### src/rtl/instr_fetch_if.sv
// instr_fetch_if: imem read bus (mem_req/addr/ack/rdata) and decode handshake (id_valid/ready/instr/pc/pc_plus1); master = fetch stage
interface instr_fetch_if #(
  parameter int ADDR_W = 32,
  parameter int DATA_W = 32
);
  logic              mem_req;
  logic [ADDR_W-1:0] mem_addr;
  logic              mem_ack;
  logic [DATA_W-1:0] mem_rdata;
  logic              id_valid;
  logic              id_ready;
  logic [DATA_W-1:0] id_instr;
  logic [ADDR_W-1:0] id_pc;
  logic [ADDR_W-1:0] id_pc_plus1;
  modport master (
    output mem_req, mem_addr, id_valid, id_instr, id_pc, id_pc_plus1,
    input  mem_ack, mem_rdata, id_ready
  );
  modport slave (
    input  mem_req, mem_addr, id_valid, id_instr, id_pc, id_pc_plus1,
    output mem_ack, mem_rdata, id_ready
  );
endinterface

### src/rtl/instr_fetch.sv
// instr_fetch: reads imem at the PC, buffers {instr, pc, pc+1} in a 2-entry FIFO for decode, holds the PC via fetch_halt until a fetch is accepted
// ports: clk, rst (async, active-high); instr_address/instr_address_plus1 and flush from the PC side; fetch_halt to pc.halt;
//        bus (instr_fetch_if.master) carries the imem read bus and the decode valid/ready handshake;
//        IFETCH_PERF_EN adds perf_fetches/perf_stalls counters
module instr_fetch #(
  parameter int ADDR_W = 32,
  parameter int DATA_W = 32
) (
  input  logic              clk,
  input  logic              rst,
  input  logic [ADDR_W-1:0] instr_address,
  input  logic [ADDR_W-1:0] instr_address_plus1,
  input  logic              flush,
  output logic              fetch_halt,
`ifdef IFETCH_PERF_EN
  output logic [31:0]       perf_fetches,
  output logic [31:0]       perf_stalls,
`endif
  instr_fetch_if.master     bus
);
  typedef enum logic [1:0] {EMPTY = 2'd0, ONE = 2'd1, FULL = 2'd2} state_t;
  typedef struct packed {
    logic [DATA_W-1:0] instr;
    logic [ADDR_W-1:0] pc;
    logic [ADDR_W-1:0] pc_plus1;
  } entry_t;
  state_t state, state_n;
  entry_t slot [2];
  logic push, pop, wr;
  assign bus.mem_req = (state != FULL) & ~flush & ~rst;
  assign bus.mem_addr = instr_address;
  assign bus.id_valid = state != EMPTY;
  assign {bus.id_instr, bus.id_pc, bus.id_pc_plus1} = slot[0];
  assign push = bus.mem_req & bus.mem_ack;
  assign pop = bus.id_valid & bus.id_ready & ~flush;
  assign wr = (state == ONE) & ~pop;
  assign fetch_halt = ~push;
  always_comb begin
    state_n = flush ? EMPTY
            : (push & ~pop) ? ((state == EMPTY) ? ONE : FULL)
            : (pop & ~push) ? ((state == FULL) ? ONE : EMPTY)
            : state;
  end
  always_ff @(posedge clk or posedge rst)
    if (rst) state <= EMPTY;
    else state <= state_n;
  always_ff @(posedge clk or posedge rst)
    if (rst) begin
      slot[0] <= '0;
      slot[1] <= '0;
    end else begin
      if (pop & (state == FULL)) slot[0] <= slot[1];
      if (push) slot[wr] <= {bus.mem_rdata, instr_address, instr_address_plus1};
    end
`ifdef IFETCH_PERF_EN
  always_ff @(posedge clk or posedge rst)
    if (rst) begin
      perf_fetches <= '0;
      perf_stalls <= '0;
    end else begin
      perf_fetches <= perf_fetches + 32'(push);
      perf_stalls <= perf_stalls + 32'(bus.mem_req & ~bus.mem_ack);
    end
`endif
endmodule

### src/flat_wrapper.sv
// flat-port wrapper written by rule: the top's interface ports become plain ports
module instr_fetch_flat 
#(
  parameter int ADDR_W = 32,
  parameter int DATA_W = 32
)
  (clk, rst, instr_address, instr_address_plus1, flush, fetch_halt, bus_mem_req, bus_mem_addr, bus_id_valid, bus_id_instr, bus_id_pc, bus_id_pc_plus1, bus_mem_ack, bus_mem_rdata, bus_id_ready);
  instr_fetch_if #(.ADDR_W(ADDR_W), .DATA_W(DATA_W)) bus_i ();
  input  logic clk;
  input  logic rst;
  input  logic [ADDR_W-1:0] instr_address;
  input  logic [ADDR_W-1:0] instr_address_plus1;
  input  logic flush;
  output logic fetch_halt;
  output wire logic [$bits(bus_i.mem_req)-1:0] bus_mem_req;
  output wire logic [$bits(bus_i.mem_addr)-1:0] bus_mem_addr;
  output wire logic [$bits(bus_i.id_valid)-1:0] bus_id_valid;
  output wire logic [$bits(bus_i.id_instr)-1:0] bus_id_instr;
  output wire logic [$bits(bus_i.id_pc)-1:0] bus_id_pc;
  output wire logic [$bits(bus_i.id_pc_plus1)-1:0] bus_id_pc_plus1;
  input wire logic [$bits(bus_i.mem_ack)-1:0] bus_mem_ack;
  input wire logic [$bits(bus_i.mem_rdata)-1:0] bus_mem_rdata;
  input wire logic [$bits(bus_i.id_ready)-1:0] bus_id_ready;
  assign bus_mem_req = bus_i.mem_req;
  assign bus_mem_addr = bus_i.mem_addr;
  assign bus_id_valid = bus_i.id_valid;
  assign bus_id_instr = bus_i.id_instr;
  assign bus_id_pc = bus_i.id_pc;
  assign bus_id_pc_plus1 = bus_i.id_pc_plus1;
  assign bus_i.mem_ack = bus_mem_ack;
  assign bus_i.mem_rdata = bus_mem_rdata;
  assign bus_i.id_ready = bus_id_ready;
  instr_fetch #(.ADDR_W(ADDR_W), .DATA_W(DATA_W)) u_core (.clk(clk), .rst(rst), .instr_address(instr_address), .instr_address_plus1(instr_address_plus1), .flush(flush), .fetch_halt(fetch_halt), .bus(bus_i));
endmodule
### config.mk
export PLATFORM = asap7
export DESIGN_NAME = instr_fetch_flat
export DESIGN_NICKNAME = d
export VERILOG_FILES = /design/src/rtl/instr_fetch_if.sv /design/src/rtl/instr_fetch.sv /design/src/flat_wrapper.sv
export SDC_FILE = /design/constraint.sdc
export NUM_CORES = 1
export LEC_CHECK = 0
export CORE_MARGIN = 2
export CORE_UTILIZATION = 37
export CORNER = TC
export DETAILED_ROUTE_END_ITERATION = 16
export DONT_BUFFER_PORTS = 1
export PLACE_DENSITY = 0.53
export SYNTH_ARGS = -nofsm -noshare
export SYNTH_HDL_FRONTEND = slang
export SYNTH_SLANG_ARGS = --single-unit
### constraint.sdc
# times in ps, capacitances in fF
create_clock -name clk -period 870 [get_ports clk]
set_input_delay 130.5 -clock clk [delete_from_list [all_inputs] [get_ports clk]]
set_output_delay 130.5 -clock clk [all_outputs]
set_load 0.5 [all_outputs]
; ---- Yosys cells after proc, flatten, opt, wreduce, memory -nomap -nowiden
; Index checks and enable logic that the tools add are counted.
[totals]
ff_bits = 194
input_bits = 101
output_inout_bits = 131
word_cells = 40
[classes]
order_cmp = 2
eq_ne = 3
muxes = 10
bitwise = 14
n_reduce_logical = 4
[ops]
columns = operator, count
row1 = $bwmux 192, 1
row2 = $mux 192, 1
row3 = $mux 96, 2
row4 = $demux 96 s1, 1
row5 = $and 1x1->1, 9
row6 = $mux 2, 4
row7 = $not 1->1, 4
row8 = $reduce_bool 3->1, 1
row9 = $eq 2x1->1 const B, 1
row10 = $eq 2x2->1 const B, 1
row11 = $ge 2x2->1 const B, 1
row12 = $logic_not 2->1, 1
row13 = $lt 2x1->1 const B, 1
row14 = $ne 2x2->1 const B, 1
row15 = $not 1->2, 1
row16 = $reduce_bool 2->1, 1
row17 = $logic_and 1x1->1, 1
row18 = $mux 1, 1

; ---- Longest topological paths before layout
; Gate-level depths: netlist (run 1).
[depth]
ltp_word = 12
mapped_depth = 8

; ---- Worst setup path before layout (run 1)
; No wires, ideal clock.
[synth_path]
path_kind = input-to-reg
startpoint = input rst
endpoint = register u_core.state[0]
arrival_ps = 812.9
required_time_ps = 847.6
path_slack_ps = 34.7
cell_stages = 4
cell_sequence = INVx1 > AO21x1 > NAND2x1 > AOI21x1
[synth_between]
elab_chain_len = 6
word_cells_on_any_way = 9
cone_classes = 2 x mux / 6 x bitwise / 1 x reduce/logical
[synth_rtl]
columns = item, line_no
row1 = start: declaration, flat_wrapper.sv:10  ; input logic rst;
row2 = $not 1->1 (*), instr_fetch.sv:30  ; assign bus.mem_req = (state != FULL) & ~flush & ~rst;
row3 = $and 1x1->1 (*), instr_fetch.sv:30
row4 = $and 1x1->1 (*), instr_fetch.sv:34  ; assign push = bus.mem_req & bus.mem_ack;
row5 = $and 1x1->1 / $not 1->1 (equally long branches), "instr_fetch.sv:40, instr_fetch.sv:41"
row6 = $mux 2 / $and 1x1->1 (equally long branches), "instr_fetch.sv:40, instr_fetch.sv:41"
row7 = $mux 2 / $reduce_bool 3->1 (equally long branches), -
row8 = end signal: assignment, instr_fetch.sv:46  ; else state <= state_n;
row9 = end: declaration, instr_fetch.sv:27  ; state_t state, state_n;
; Mark *: on every way between the ends. The rest lies on a longest branch, timed or not.
; A chain may end at the register's enable or synchronous reset.

; ---- Worst setup path in the final report (run 1)
[layout_path]
startpoint = register u_core.state[1]
endpoint = register u_core.slot[68] (netlist name)
[layout_between]
elab_chain_len = 11
word_cells_on_any_way = 17
cone_classes = 2 x order compare / 2 x eq/ne / 3 x mux / 8 x bitwise / 2 x reduce/logical
[layout_rtl]
columns = item, line_no
row1 = $reduce_bool 2->1, instr_fetch.sv:32  ; assign bus.id_valid = state != EMPTY;
row2 = $and 1x1->1 (2 in series), instr_fetch.sv:35  ; assign pop = bus.id_valid & bus.id_ready & ~flush;
row3 = $not 1->1, instr_fetch.sv:36  ; assign wr = (state == ONE) & ~pop;
row4 = $and 1x1->1, instr_fetch.sv:36
row5 = $not 1->2 (implied by the code), instr_fetch.sv:53  ; if (push) slot[wr] <= {bus.mem_rdata, instr_address, instr_address_plus1};
row6 = $ge 2x2->1 (implied by the code) / $lt 2x1->1 (equally long branches), instr_fetch.sv:53
row7 = $logic_and 1x1->1 (implied by the code), instr_fetch.sv:53
row8 = $mux 96 (implied by the code), instr_fetch.sv:53
row9 = $demux 96 s1, instr_fetch.sv:53
row10 = $bwmux 192, instr_fetch.sv:53
row11 = end signal: indexed assignment, instr_fetch.sv:53
row12 = end: declaration, instr_fetch.sv:28  ; entry_t slot [2];
; Parallel ways exist; a longest one is shown, timed or not.

==> results of run 1 <==
==> final timing paths <==
path	startpoint	endpoint	slack [ps]	cells past startpoint
max in group asynchronous	rst	u_core.slot[34]$_DFFE_PP0P_	606	3
setup / recovery	u_core.state[1]$_DFFE_PP0P_	u_core.slot[68]$_DFFE_PP0P_	349	6
hold / removal	flush	u_core.state[0]$_DFFE_PP0P_	36	1
setup reg to reg	u_core.state[1]$_DFFE_PP0P_	u_core.slot[68]$_DFFE_PP0P_	349	6
hold reg to reg	u_core.slot[24]$_DFFE_PP0P_	u_core.slot[24]$_DFFE_PP0P_	72	2
min in group asynchronous	rst	u_core.state[1]$_DFFE_PP0P_	51	1
==> Yosys cell counts <==
| cell type | count | share of area [%] |
|---|---|---|
| DFFASRHQNx1 | 194 | 55 |
| BUFx2 | 163 | 8.8 |
| INVx1 | 99 | 3.2 |
| NAND2x1 | 99 | 6.4 |
| NOR2x1 | 98 | 6.4 |
| OA21x2 | 97 | 7.4 |
| AO221x1 | 96 | 10 |
| BUFx3 | 11 | 0.71 |
| BUFx6f | 7 | 0.76 |
| OR3x1 | 3 | 0.19 |
| AO21x1 | 2 | 0.13 |
| AOI21x1 | 2 | 0.17 |
| INVx2 | 2 | 0.087 |
| AND2x2 | 1 | 0.065 |
| AO211x2 | 1 | 0.17 |
| MAJx2 | 1 | 0.097 |
| NOR2x2 | 1 | 0.11 |
| OR2x2 | 1 | 0.065 |
| OR4x1 | 1 | 0.076 |
| OR5x1 | 1 | 0.087 |
| TIEHIx1 | 1 | 0.032 |
==> sequential cells by signal, indices dropped and copies added, names as in the netlist <==
signal / flops
u_core.bus.id_pc_plus1: 32
u_core.state: 2
u_core.bus.id_instr: 32
u_core.bus.id_pc: 32
u_core.slot: 96
==> worst max-delay path: cells and delay by family, from the launching register on <==
family | cells | cell delay (ps)
buf+inv | 3 | 156
simple gates | 2 | 86
flops | 1 | 76
compound gates | 1 | 28
==> layout by cell type (no fill, tap or decap), types with 4 or more instances in the layout <==
master         n
DFFASRHQNx1  194
TIEHIx1      194
NAND2x1       99
INVx1         98
NOR2x1        98
OA21x2        97
AO221x1       96
BUFx10        21
BUFx2          4
==> metrics by stage <==
stage,power [mW],std cells
3_3_place_gp,0.4770,1039
2_1_floorplan,0.4924,1074
5_1_grt,0.7097,1074
4_1_cts,0.6916,1071
6_report,0.6848,1074
3_5_place_dp,0.4778,1039
==> routing by layer <==
metal | vias to the layer above | GRT usage, % | wire, um | share of wire (%)
M5 | 0 | 3.315 | 225 | 7.6
M1 | 2657 | - | - | -
M3 | 575 | 10.62 | 1207 | 41
M6 | 0 | 0 | 0 | 0
M2 | 4551 | 14.34 | 1070 | 36
M7 | - | 0 | 0 | 0
M4 | 201 | 4.266 | 440 | 15
==> power groups by stage <==
stage	Clock, mW	Sequential [mW]	Combinational, mW
5_1_grt	0.226	0.350	0.134
2_1_floorplan	0	0.352	0.141
4_1_cts	0.219	0.347	0.126
3_3_place_gp	0	0.352	0.125
3_5_place_dp	0	0.352	0.126
6_report	0.214	0.347	0.124
==> area by class of cell <==
| cell class | count | area, um2 |
|---|---|---|
| fill | 1683 | 218.2 |
| sequential | 194 | 73.54 |
| multi-input combinational | 404 | 42.70 |
| tie | 194 | 8.486 |
| clock buffer | 28 | 5.001 |
| inverter | 101 | 4.491 |
| tap | 140 | 4.082 |
| timing repair buffer | 9 | 2.129 |
| clock inverter | 4 | 0.5978 |
==> logic make-up after synthesis <==
| kind of cell | after synthesis | synth area share [%] |
|---|---|---|
| buffers and inverters | 282 | 13.60 |
| AND/OR/NAND/NOR | 205 | 13.40 |
| AO/OA/AOI/OAI | 198 | 18.23 |
| flip-flops | 194 | 54.64 |
| adder cells (fa/ha/maj) | 1 | 0.09749 |
| other | 1 | 0.03250 |
==> impl_metrics.ini, run 1 <==
[floorplan]
die_y_um = 23.07
io_pins = 232
coreArea_um2 = 359.3
initial_core_util_pct = 37.47
die_area_um2 = 532.4
die_width_um = 23.07
rows = 70

[detailed_routing]
vias = 7984
drt_iter0_drc = 432
via_per_inst = 7.434
drc_errors = 0
wl_um = 2942
drtPass1Iterations = 6
wl_per_cell_um = 2.739
ant_nets = 0

[setup_path]
crit_chain = INVx2 -> OR5x1 -> BUFx6f -> BUFx6f -> NAND2x1 -> OA21x2
critPathKind = reg2reg
critPathArrivalTime_ps = 587
startpoint_type = flop
cpMostUsedCell = BUFx6f
crit_slowest_cell = BUFx6f
crit_required_ps = 936
crit_path_end_kind = flop
max_stage_delay_ps = 86
crit_fanout = 103

[power_and_ir_drop]
p_clk_share_pct = 31.3
p_int_mw = 0.4953
power_frac_comb_pct = 18.1
power_switching_share_pct = 27.66
power_frac_seq_pct = 50.6
ir_drop_mv = 1.556
p_per_area_mw_per_mm2 = 4856
leakagePower_nw = 87.18
p_sw_mw = 0.1894

[yosys]
yosys_warnings = 1
netlist_area_um2 = 134.6
synth_cell_types = 21
synth_seq_cells = 194
syn_area_per_cell_um2 = 0.1528
synthCells = 881
ys_seq_area_share_pct = 54.64

[clock_tree]
htreeDepth = 4
cts-hold-fix-buffers = 0
cts.clk_slew.worst_paths_ps = 17
cts_tree = built
ctsResizeCount = 0
clk_root_buffer_cell = BUFx4
numCtsBuffers = 17
clock-sinks = 194
cts_setup_buffers = 0
clockBufferDepth = 2
clk_latency_ps = 87

[sta]
tightest_slew_ps = 309.3
period_needed_ps = 521.4
rsz0062_at_grt = no
holdWs_ps = 36.03
finalSetupViolations = 0
drv_slew = 0
finalCritPeriodShare_pct = 59.93
hold_viol_final = 0
skew_ps = 4.872
slew_headroom_pct = 3.339
fin_tns_setup_ps = 0
max_freq_ghz = 1.918
fin_ws_ps = 348.6

[cells_and_area]
post-route-util_pct = 39.26
final_area_um2 = 141.0
diodes = 0
nets = 1022
drive_above_1_share_pct = 15.63
syn_to_final_growth_pct = 4.776

[placed_design]
hpwl_um = 1854
place_area_um2 = 134.1
pre_cts_slack_ps = 407.7
port_buffers = 0
place_congestion = 0.5441

[global_routing]
grt_usage_pct = 6.494
grt-ovfl-total = 0
grt_pass1_wl_um = 4270
grt_pass1_vias = 6652
grt_max_degree = 141

[hold_path]
holdCritPathClass = in2reg

[run_status]
outcome = finished, final reports clean

[job]
cap_violations = 0
Note: power is estimated with default switching activity, not from simulation.
==> run 2, diff against run 1 <==
Settings changed: ABC_AREA from default to 1.
Clock period 870 ps to 530 ps, I/O delays scaled along.
==> impl_metrics.ini, run 2 <==
[sta]
finalCritPeriodShare_pct = 66.63
hold_viol_final = 0
fin_tns_setup_ps = 0
drv_slew = 0
period_needed_ps = 353.1
finalSetupViolations = 0
slew_headroom_pct = 18.65
max_freq_ghz = 2.832
rsz0062_at_grt = no
skew_ps = 6.470
tightest_slew_ps = 260.3

[clock_tree]
htreeDepth = 4
cts.clk_slew.worst_paths_ps = 20
numCtsBuffers = 17
clk_latency_ps = 89
clock-sinks = 194
clk_root_buffer_cell = BUFx4
cts_setup_buffers = 0
clockBufferDepth = 2
cts_tree = built

[global_routing]
grt_pass1_vias = 8070
grt_usage_pct = 6.351
grt-ovfl-total = 0
grt_max_degree = 90
grt_pass1_wl_um = 4671

[yosys]
yosys.area.top_type = DFFASRHQNx1
synthCells = 1076
yosysMostFrequentCell = NAND2x1
synth_area_leaders = DFFASRHQNx1 (49%), NAND2x1 (17%), BUFx2 (7.7%)
ys_seq_area_share_pct = 49.00
synth-async-reset-ratio_pct = 100.0
netlist_area_um2 = 150.1
syn_area_per_cell_um2 = 0.1395
synthTopCellsByCount = NAND2x1 (289), DFFASRHQNx1 (194), BUFx2 (159)
synth_top_area_share_pct = 49.00
yosys_warnings = 1
synth_seq_cells = 194
synth_cell_types = 19
synthFlopType = DFFASRHQNx1

[setup_path]
crit_slowest_cell = DFFASRHQNx1
crit_fanout = 53
startpoint_type = flop
crit_end = u_core.slot[49]$_DFFE_PP0P_
reg2reg_slack_ps = 177
r2r-end = u_core.slot[49]$_DFFE_PP0P_
reg2reg_depth = 6
crit_required_ps = 595
r2r-start = u_core.state[0]$_DFFE_PP0P_
crit_chain = NAND2x2 -> NAND3x2 -> NOR2x1 -> BUFx10 -> NAND2x1 -> OAI21x1
crit_path_start = u_core.state[0]$_DFFE_PP0P_
critPathKind = reg2reg
critPathArrivalTime_ps = 418
max_stage_delay_ps = 82
crit_path_end_kind = flop

[detailed_routing]
wl_m2_um = 1199
wl_m4_um = 310
drtPass1Iterations = 3
via_per_inst = 6.303
vias = 8736
drt_iter0_drc = 138
ant_nets = 0
wl_um = 3011
drc_errors = 0
wl_m3_um = 1365
wl_per_cell_um = 2.172

[placed_design]
place_area_um2 = 152.3
place_congestion = 0.5346
port_buffers = 0
dp.cells = 1256
hpwl_um = 2118

[cells_and_area]
diodes = 0
fillers = 1958
most-common-layout-cells = NAND2x1 (289), DFFASRHQNx1 (194), TIEHIx1 (194)
final_cells = 1386
largest_register_ffs = 96
syn_to_final_growth_pct = 9.705
final_area_um2 = 164.6
nets = 1328
drive_above_1_share_pct = 12.82
top_register = u_core.slot
layout_commonest_cell = NAND2x1

[floorplan]
die_width_um = 24.14
initial_core_util_pct = 38.01
coreArea_um2 = 394.9
die_y_um = 24.14
rows = 73
io_pins = 232
die_area_um2 = 582.7

[run_status]
outcome = finished, final reports clean

[power_and_ir_drop]
leakagePower_nw = 109.4
p_per_area_mw_per_mm2 = 7520
ir_drop_mv = 2.481

[job]
cap_violations = 0

[hold_path]
min_from = instr_address_plus1[22]
holdCritPathClass = in2reg
[run 2: worst max-delay path: cells and delay by family, from the launching register on]
family,cells,cell delay [ps]
buf+inv,1,62
flops,1,82
compound gates,1,11
simple gates,4,145
[run 2: how the worst min path moves through the flow]
stage	end	cells after the start
6_report	u_core.bus.id_pc_plus1[22]$_DFF_PP0_	3
3_3_place_gp	u_core.slot[84]$_DFFE_PP0P_	1
2_1_floorplan	u_core.slot[0]$_DFFE_PP0P_	1
5_1_grt	u_core.bus.id_pc_plus1[16]$_DFF_PP0_	3
3_5_place_dp	u_core.slot[22]$_DFFE_PP0P_	1
4_1_cts	u_core.bus.id_pc[29]$_DFF_PP0_	3
[run 2: final cells by class]
cell class                      count  area [um2]  share of cell area (%)
Sequential cell                   194       73.54                   44.67
Timing Repair Buffer              118       10.12                   6.146
Tap cell                          146       4.257                   2.586
Inverter                          105       4.709                   2.860
Tie cell                          194       8.486                   5.154
Clock inverter                      6      0.5103                  0.3100
Clock buffer                       26       4.695                   2.852
Multi-Input combinational cell    597       58.32                   35.42
[run 2: logic make-up (layout without fill, tap and decap cells)]
kind of cell              after synthesis  in the layout  share of synthesized area, %
AOI/OAI and AO/OA                     195            195                         15.16
other                                   1            194                       0.02915
and+or+nand+nor                       400            400                         23.49
xor gates and xnor gates                2              2                        0.2137
buffers and inverters                 284            255                         12.11
DFF                                   194            194                         49.00
[run 2: what timing repair did]
| item | 4_1_cts | 5_1_grt |
|---|---|---|
| resized for setup | 0 | 0 |
| hold buffers | 98 | 0 |
| hold endpoints to repair | 211 | 0 |
[run 2: where the power goes]
group	leakage, nW	internal (mW)	switching [mW]
clock	7.39	0.183	0.159
sequential	34.7	0.567	0.0837
combinational	67.3	0.100	0.145
[run 2: per-stage QoR]
step | worst slack, ps | hold WS, ps | power (mW) | utilization [%]
6_report | 176.9 | 11.37 | 1.238 | 41.69
5_1_grt | 150.6 | 2.262 | 1.288 | 41.69
4_1_cts | 178.3 | 5.247 | 1.254 | 41.69
3_5_place_dp | 179.5 | 58.39 | 0.8900 | 38.57
3_3_place_gp | 182.6 | 57.90 | 0.8874 | 38.57
2_1_floorplan | 193.4 | 56.81 | 0.9061 | -
[run 2: layer usage]
| metal | GRT usage (%) | up-vias | share of wire (%) |
|---|---|---|---|
| M6 | 0 | 0 | 0 |
| M7 | 0 | - | 0 |
| M3 | 11.84 | 470 | 45 |
| M4 | 3.162 | 151 | 10 |
| M1 | - | 3260 | - |
| M5 | 2.240 | 0 | 4.5 |
| M2 | 14.12 | 4855 | 40 |
==> run 3, diff against run 2 <==
Clock period 530 ps to 330 ps, I/O delays scaled along.
==> impl_metrics.ini, run 3 (synthesized netlist as in run 2, its figures left out) <==
[power_and_ir_drop]
p_clk_share_pct = 25.2
power_frac_comb_pct = 25.1
p_sw_mw = 0.6563
power_frac_seq_pct = 49.7
p_int_mw = 1.446
leakagePower_nw = 145.9
ir_drop_mv = 3.691
power_switching_share_pct = 31.21
p_per_area_mw_per_mm2 = 10790

[setup_path]
crit_fanout = 12
crit_chain = NAND2x2 -> NAND3x2 -> NOR2x1 -> BUFx6f -> BUFx4f -> AOI21x1 -> BUFx2 -> NAND2x1 -> BUFx2
crit_required_ps = 404
startpoint_type = flop
crit_path_end_kind = flop
max_stage_delay_ps = 80
reg2reg_depth = 9
reg2reg_slack_ps = 9
crit_end = u_core.bus.id_instr[19]$_DFF_PP0_
crit_path_start = u_core.state[0]$_DFFE_PP0P_
r2r-start = u_core.state[0]$_DFFE_PP0P_
critical_path_depth = 9
cpMostUsedCell = BUFx2
critPathKind = reg2reg
path_buf_inv = 4
r2r-end = u_core.bus.id_instr[19]$_DFF_PP0_
critPathArrivalTime_ps = 394
critPathTopFamily = buffers and inverters
crit_slowest_cell = DFFASRHQNx1

[floorplan]
die_y_um = 24.14
rows = 73
io_pins = 232
die_area_um2 = 582.7
die_width_um = 24.14
initial_core_util_pct = 38.01
coreArea_um2 = 394.9

[cells_and_area]
top_register = u_core.slot
syn_to_final_growth_pct = 29.85
layout_commonest_cell = BUFx2
most-common-layout-cells = BUFx2 (494), NAND2x1 (289), DFFASRHQNx1 (194), TIEHIx1 (194), NOR2x1 (104)
diodes = 0
drive_above_1_share_pct = 34.48
nets = 1738
largest_register_ffs = 96

[clock_tree]
clock-sinks = 194
clk_root_buffer_cell = BUFx4
cts_tree = built
htreeDepth = 4
clk_latency_ps = 98
numCtsBuffers = 17
cts.clk_slew.worst_paths_ps = 18
clockBufferDepth = 2

[sta]
fin_tns_setup_ps = 0
holdWs_ps = 9.764
period_needed_ps = 320.6
finalSetupViolations = 0
finalCritPeriodShare_pct = 97.15
max_freq_ghz = 3.119
hold_viol_final = 0
slew_headroom_pct = 47.29
drv_slew = 0
skew_ps = 12.03
tightest_slew_ps = 168.7

[global_routing]
grt_max_degree = 50
grt_usage_pct = 7.068
top_usage_layer = M2
grt_util_m4_pct = 4.147
gr-usage-m3_pct = 13.29
grt_pass1_vias = 9003
grt_pass1_wl_um = 5099
use_m2_pct = 14.97
grt-ovfl-total = 0

[detailed_routing]
drtPass1Iterations = 4
wl_per_cell_um = 1.950
drc_errors = 0
vias = 10710
ant_nets = 0
wl_um = 3502
drt_iter0_drc = 158
via_per_inst = 5.964

[placed_design]
port_buffers = 0
place_congestion = 0.5315
hpwl_um = 2263

[job]
cap_violations = 0

[run_status]
outcome = finished, final reports clean

[hold_path]
holdCritPathClass = in2reg
[run 3: changes by cell type in the layout (fill, tap and decap cells not counted), sizes merged]
| cell | before | now |
|---|---|---|
| BUF | 144 | 557 |
| INV | 111 | 108 |
[run 3: power groups by stage]
stage	Sequential [mW]	Combinational, mW	Clock, mW
5_1_grt	1.06	0.565	0.566
2_1_floorplan	1.05	0.403	0
4_1_cts	1.05	0.473	0.542
6_report	1.05	0.527	0.530
3_3_place_gp	1.06	0.371	0
3_5_place_dp	1.06	0.374	0
[run 3: through the flow]
stage	instance area (um2)	instances	setup slack (ps)	utilization, %	total power, mW
after global placement	154.2	1276	38.33	39.05	1.430
after floorplan	158.5	1269	23.37	-	1.455
after detailed placement	154.2	1276	32.44	39.05	1.435
final	194.9	1796	9.401	49.35	2.103
after global routing	194.9	1796	-2.511	49.35	2.188
after CTS	178.2	1570	9.843	45.13	2.061
[run 3: per-layer routing]
metal | share of wire, % | wire length (um)
M7 | 0 | 0
M6 | 0 | 0
M5 | 4.3 | 149
M4 | 10 | 364
M3 | 48 | 1670
M2 | 38 | 1317
[run 3: how the worst min path moves through the flow]
stage	start	end	slack, ps	cells past startpoint
2_1_floorplan	instr_address[10]	u_core.bus.id_pc[10]$_DFF_PP0_	55	2
3_3_place_gp	rst	u_core.bus.id_instr[27]$_DFF_PP0_	53	1
3_5_place_dp	rst	u_core.bus.id_instr[27]$_DFF_PP0_	55	1
4_1_cts	bus_mem_rdata[27]	u_core.bus.id_instr[27]$_DFF_PP0_	-48	2
5_1_grt	instr_address[13]	u_core.bus.id_pc[13]$_DFF_PP0_	-0.6	5
6_report	instr_address[5]	u_core.bus.id_pc[5]$_DFF_PP0_	10	5
[run 3: repair_timing]
item | 4_1_cts | 5_1_grt
hold buffers | 262 | 224
resized for setup | 0 | 3
setup buffers | 0 | 2
endpoints found under the hold margin | 266 | 117
endpoints found under the setup margin | 0 | 31
[run 3: worst min-delay path: cells and delay by family]
family | cells | cell delay [ps]
AND/OR/NAND/NOR | 1 | 7
AO/OA/AOI/OAI | 1 | 10
buffers and inverters | 3 | 51
[run 3: final cells by class]
| type | count | area [um2] |
|---|---|---|
| Sequential cell | 194 | 73.54 |
| Tap cell | 146 | 4.257 |
| Clock buffer | 29 | 4.651 |
| Multi-Input combinational cell | 597 | 58.32 |
| Inverter | 105 | 4.709 |
| Tie cell | 194 | 8.486 |
| Clock inverter | 3 | 0.2479 |
| Timing Repair Buffer | 528 | 40.65 |
| Fill cell | 2032 | 200.0 |
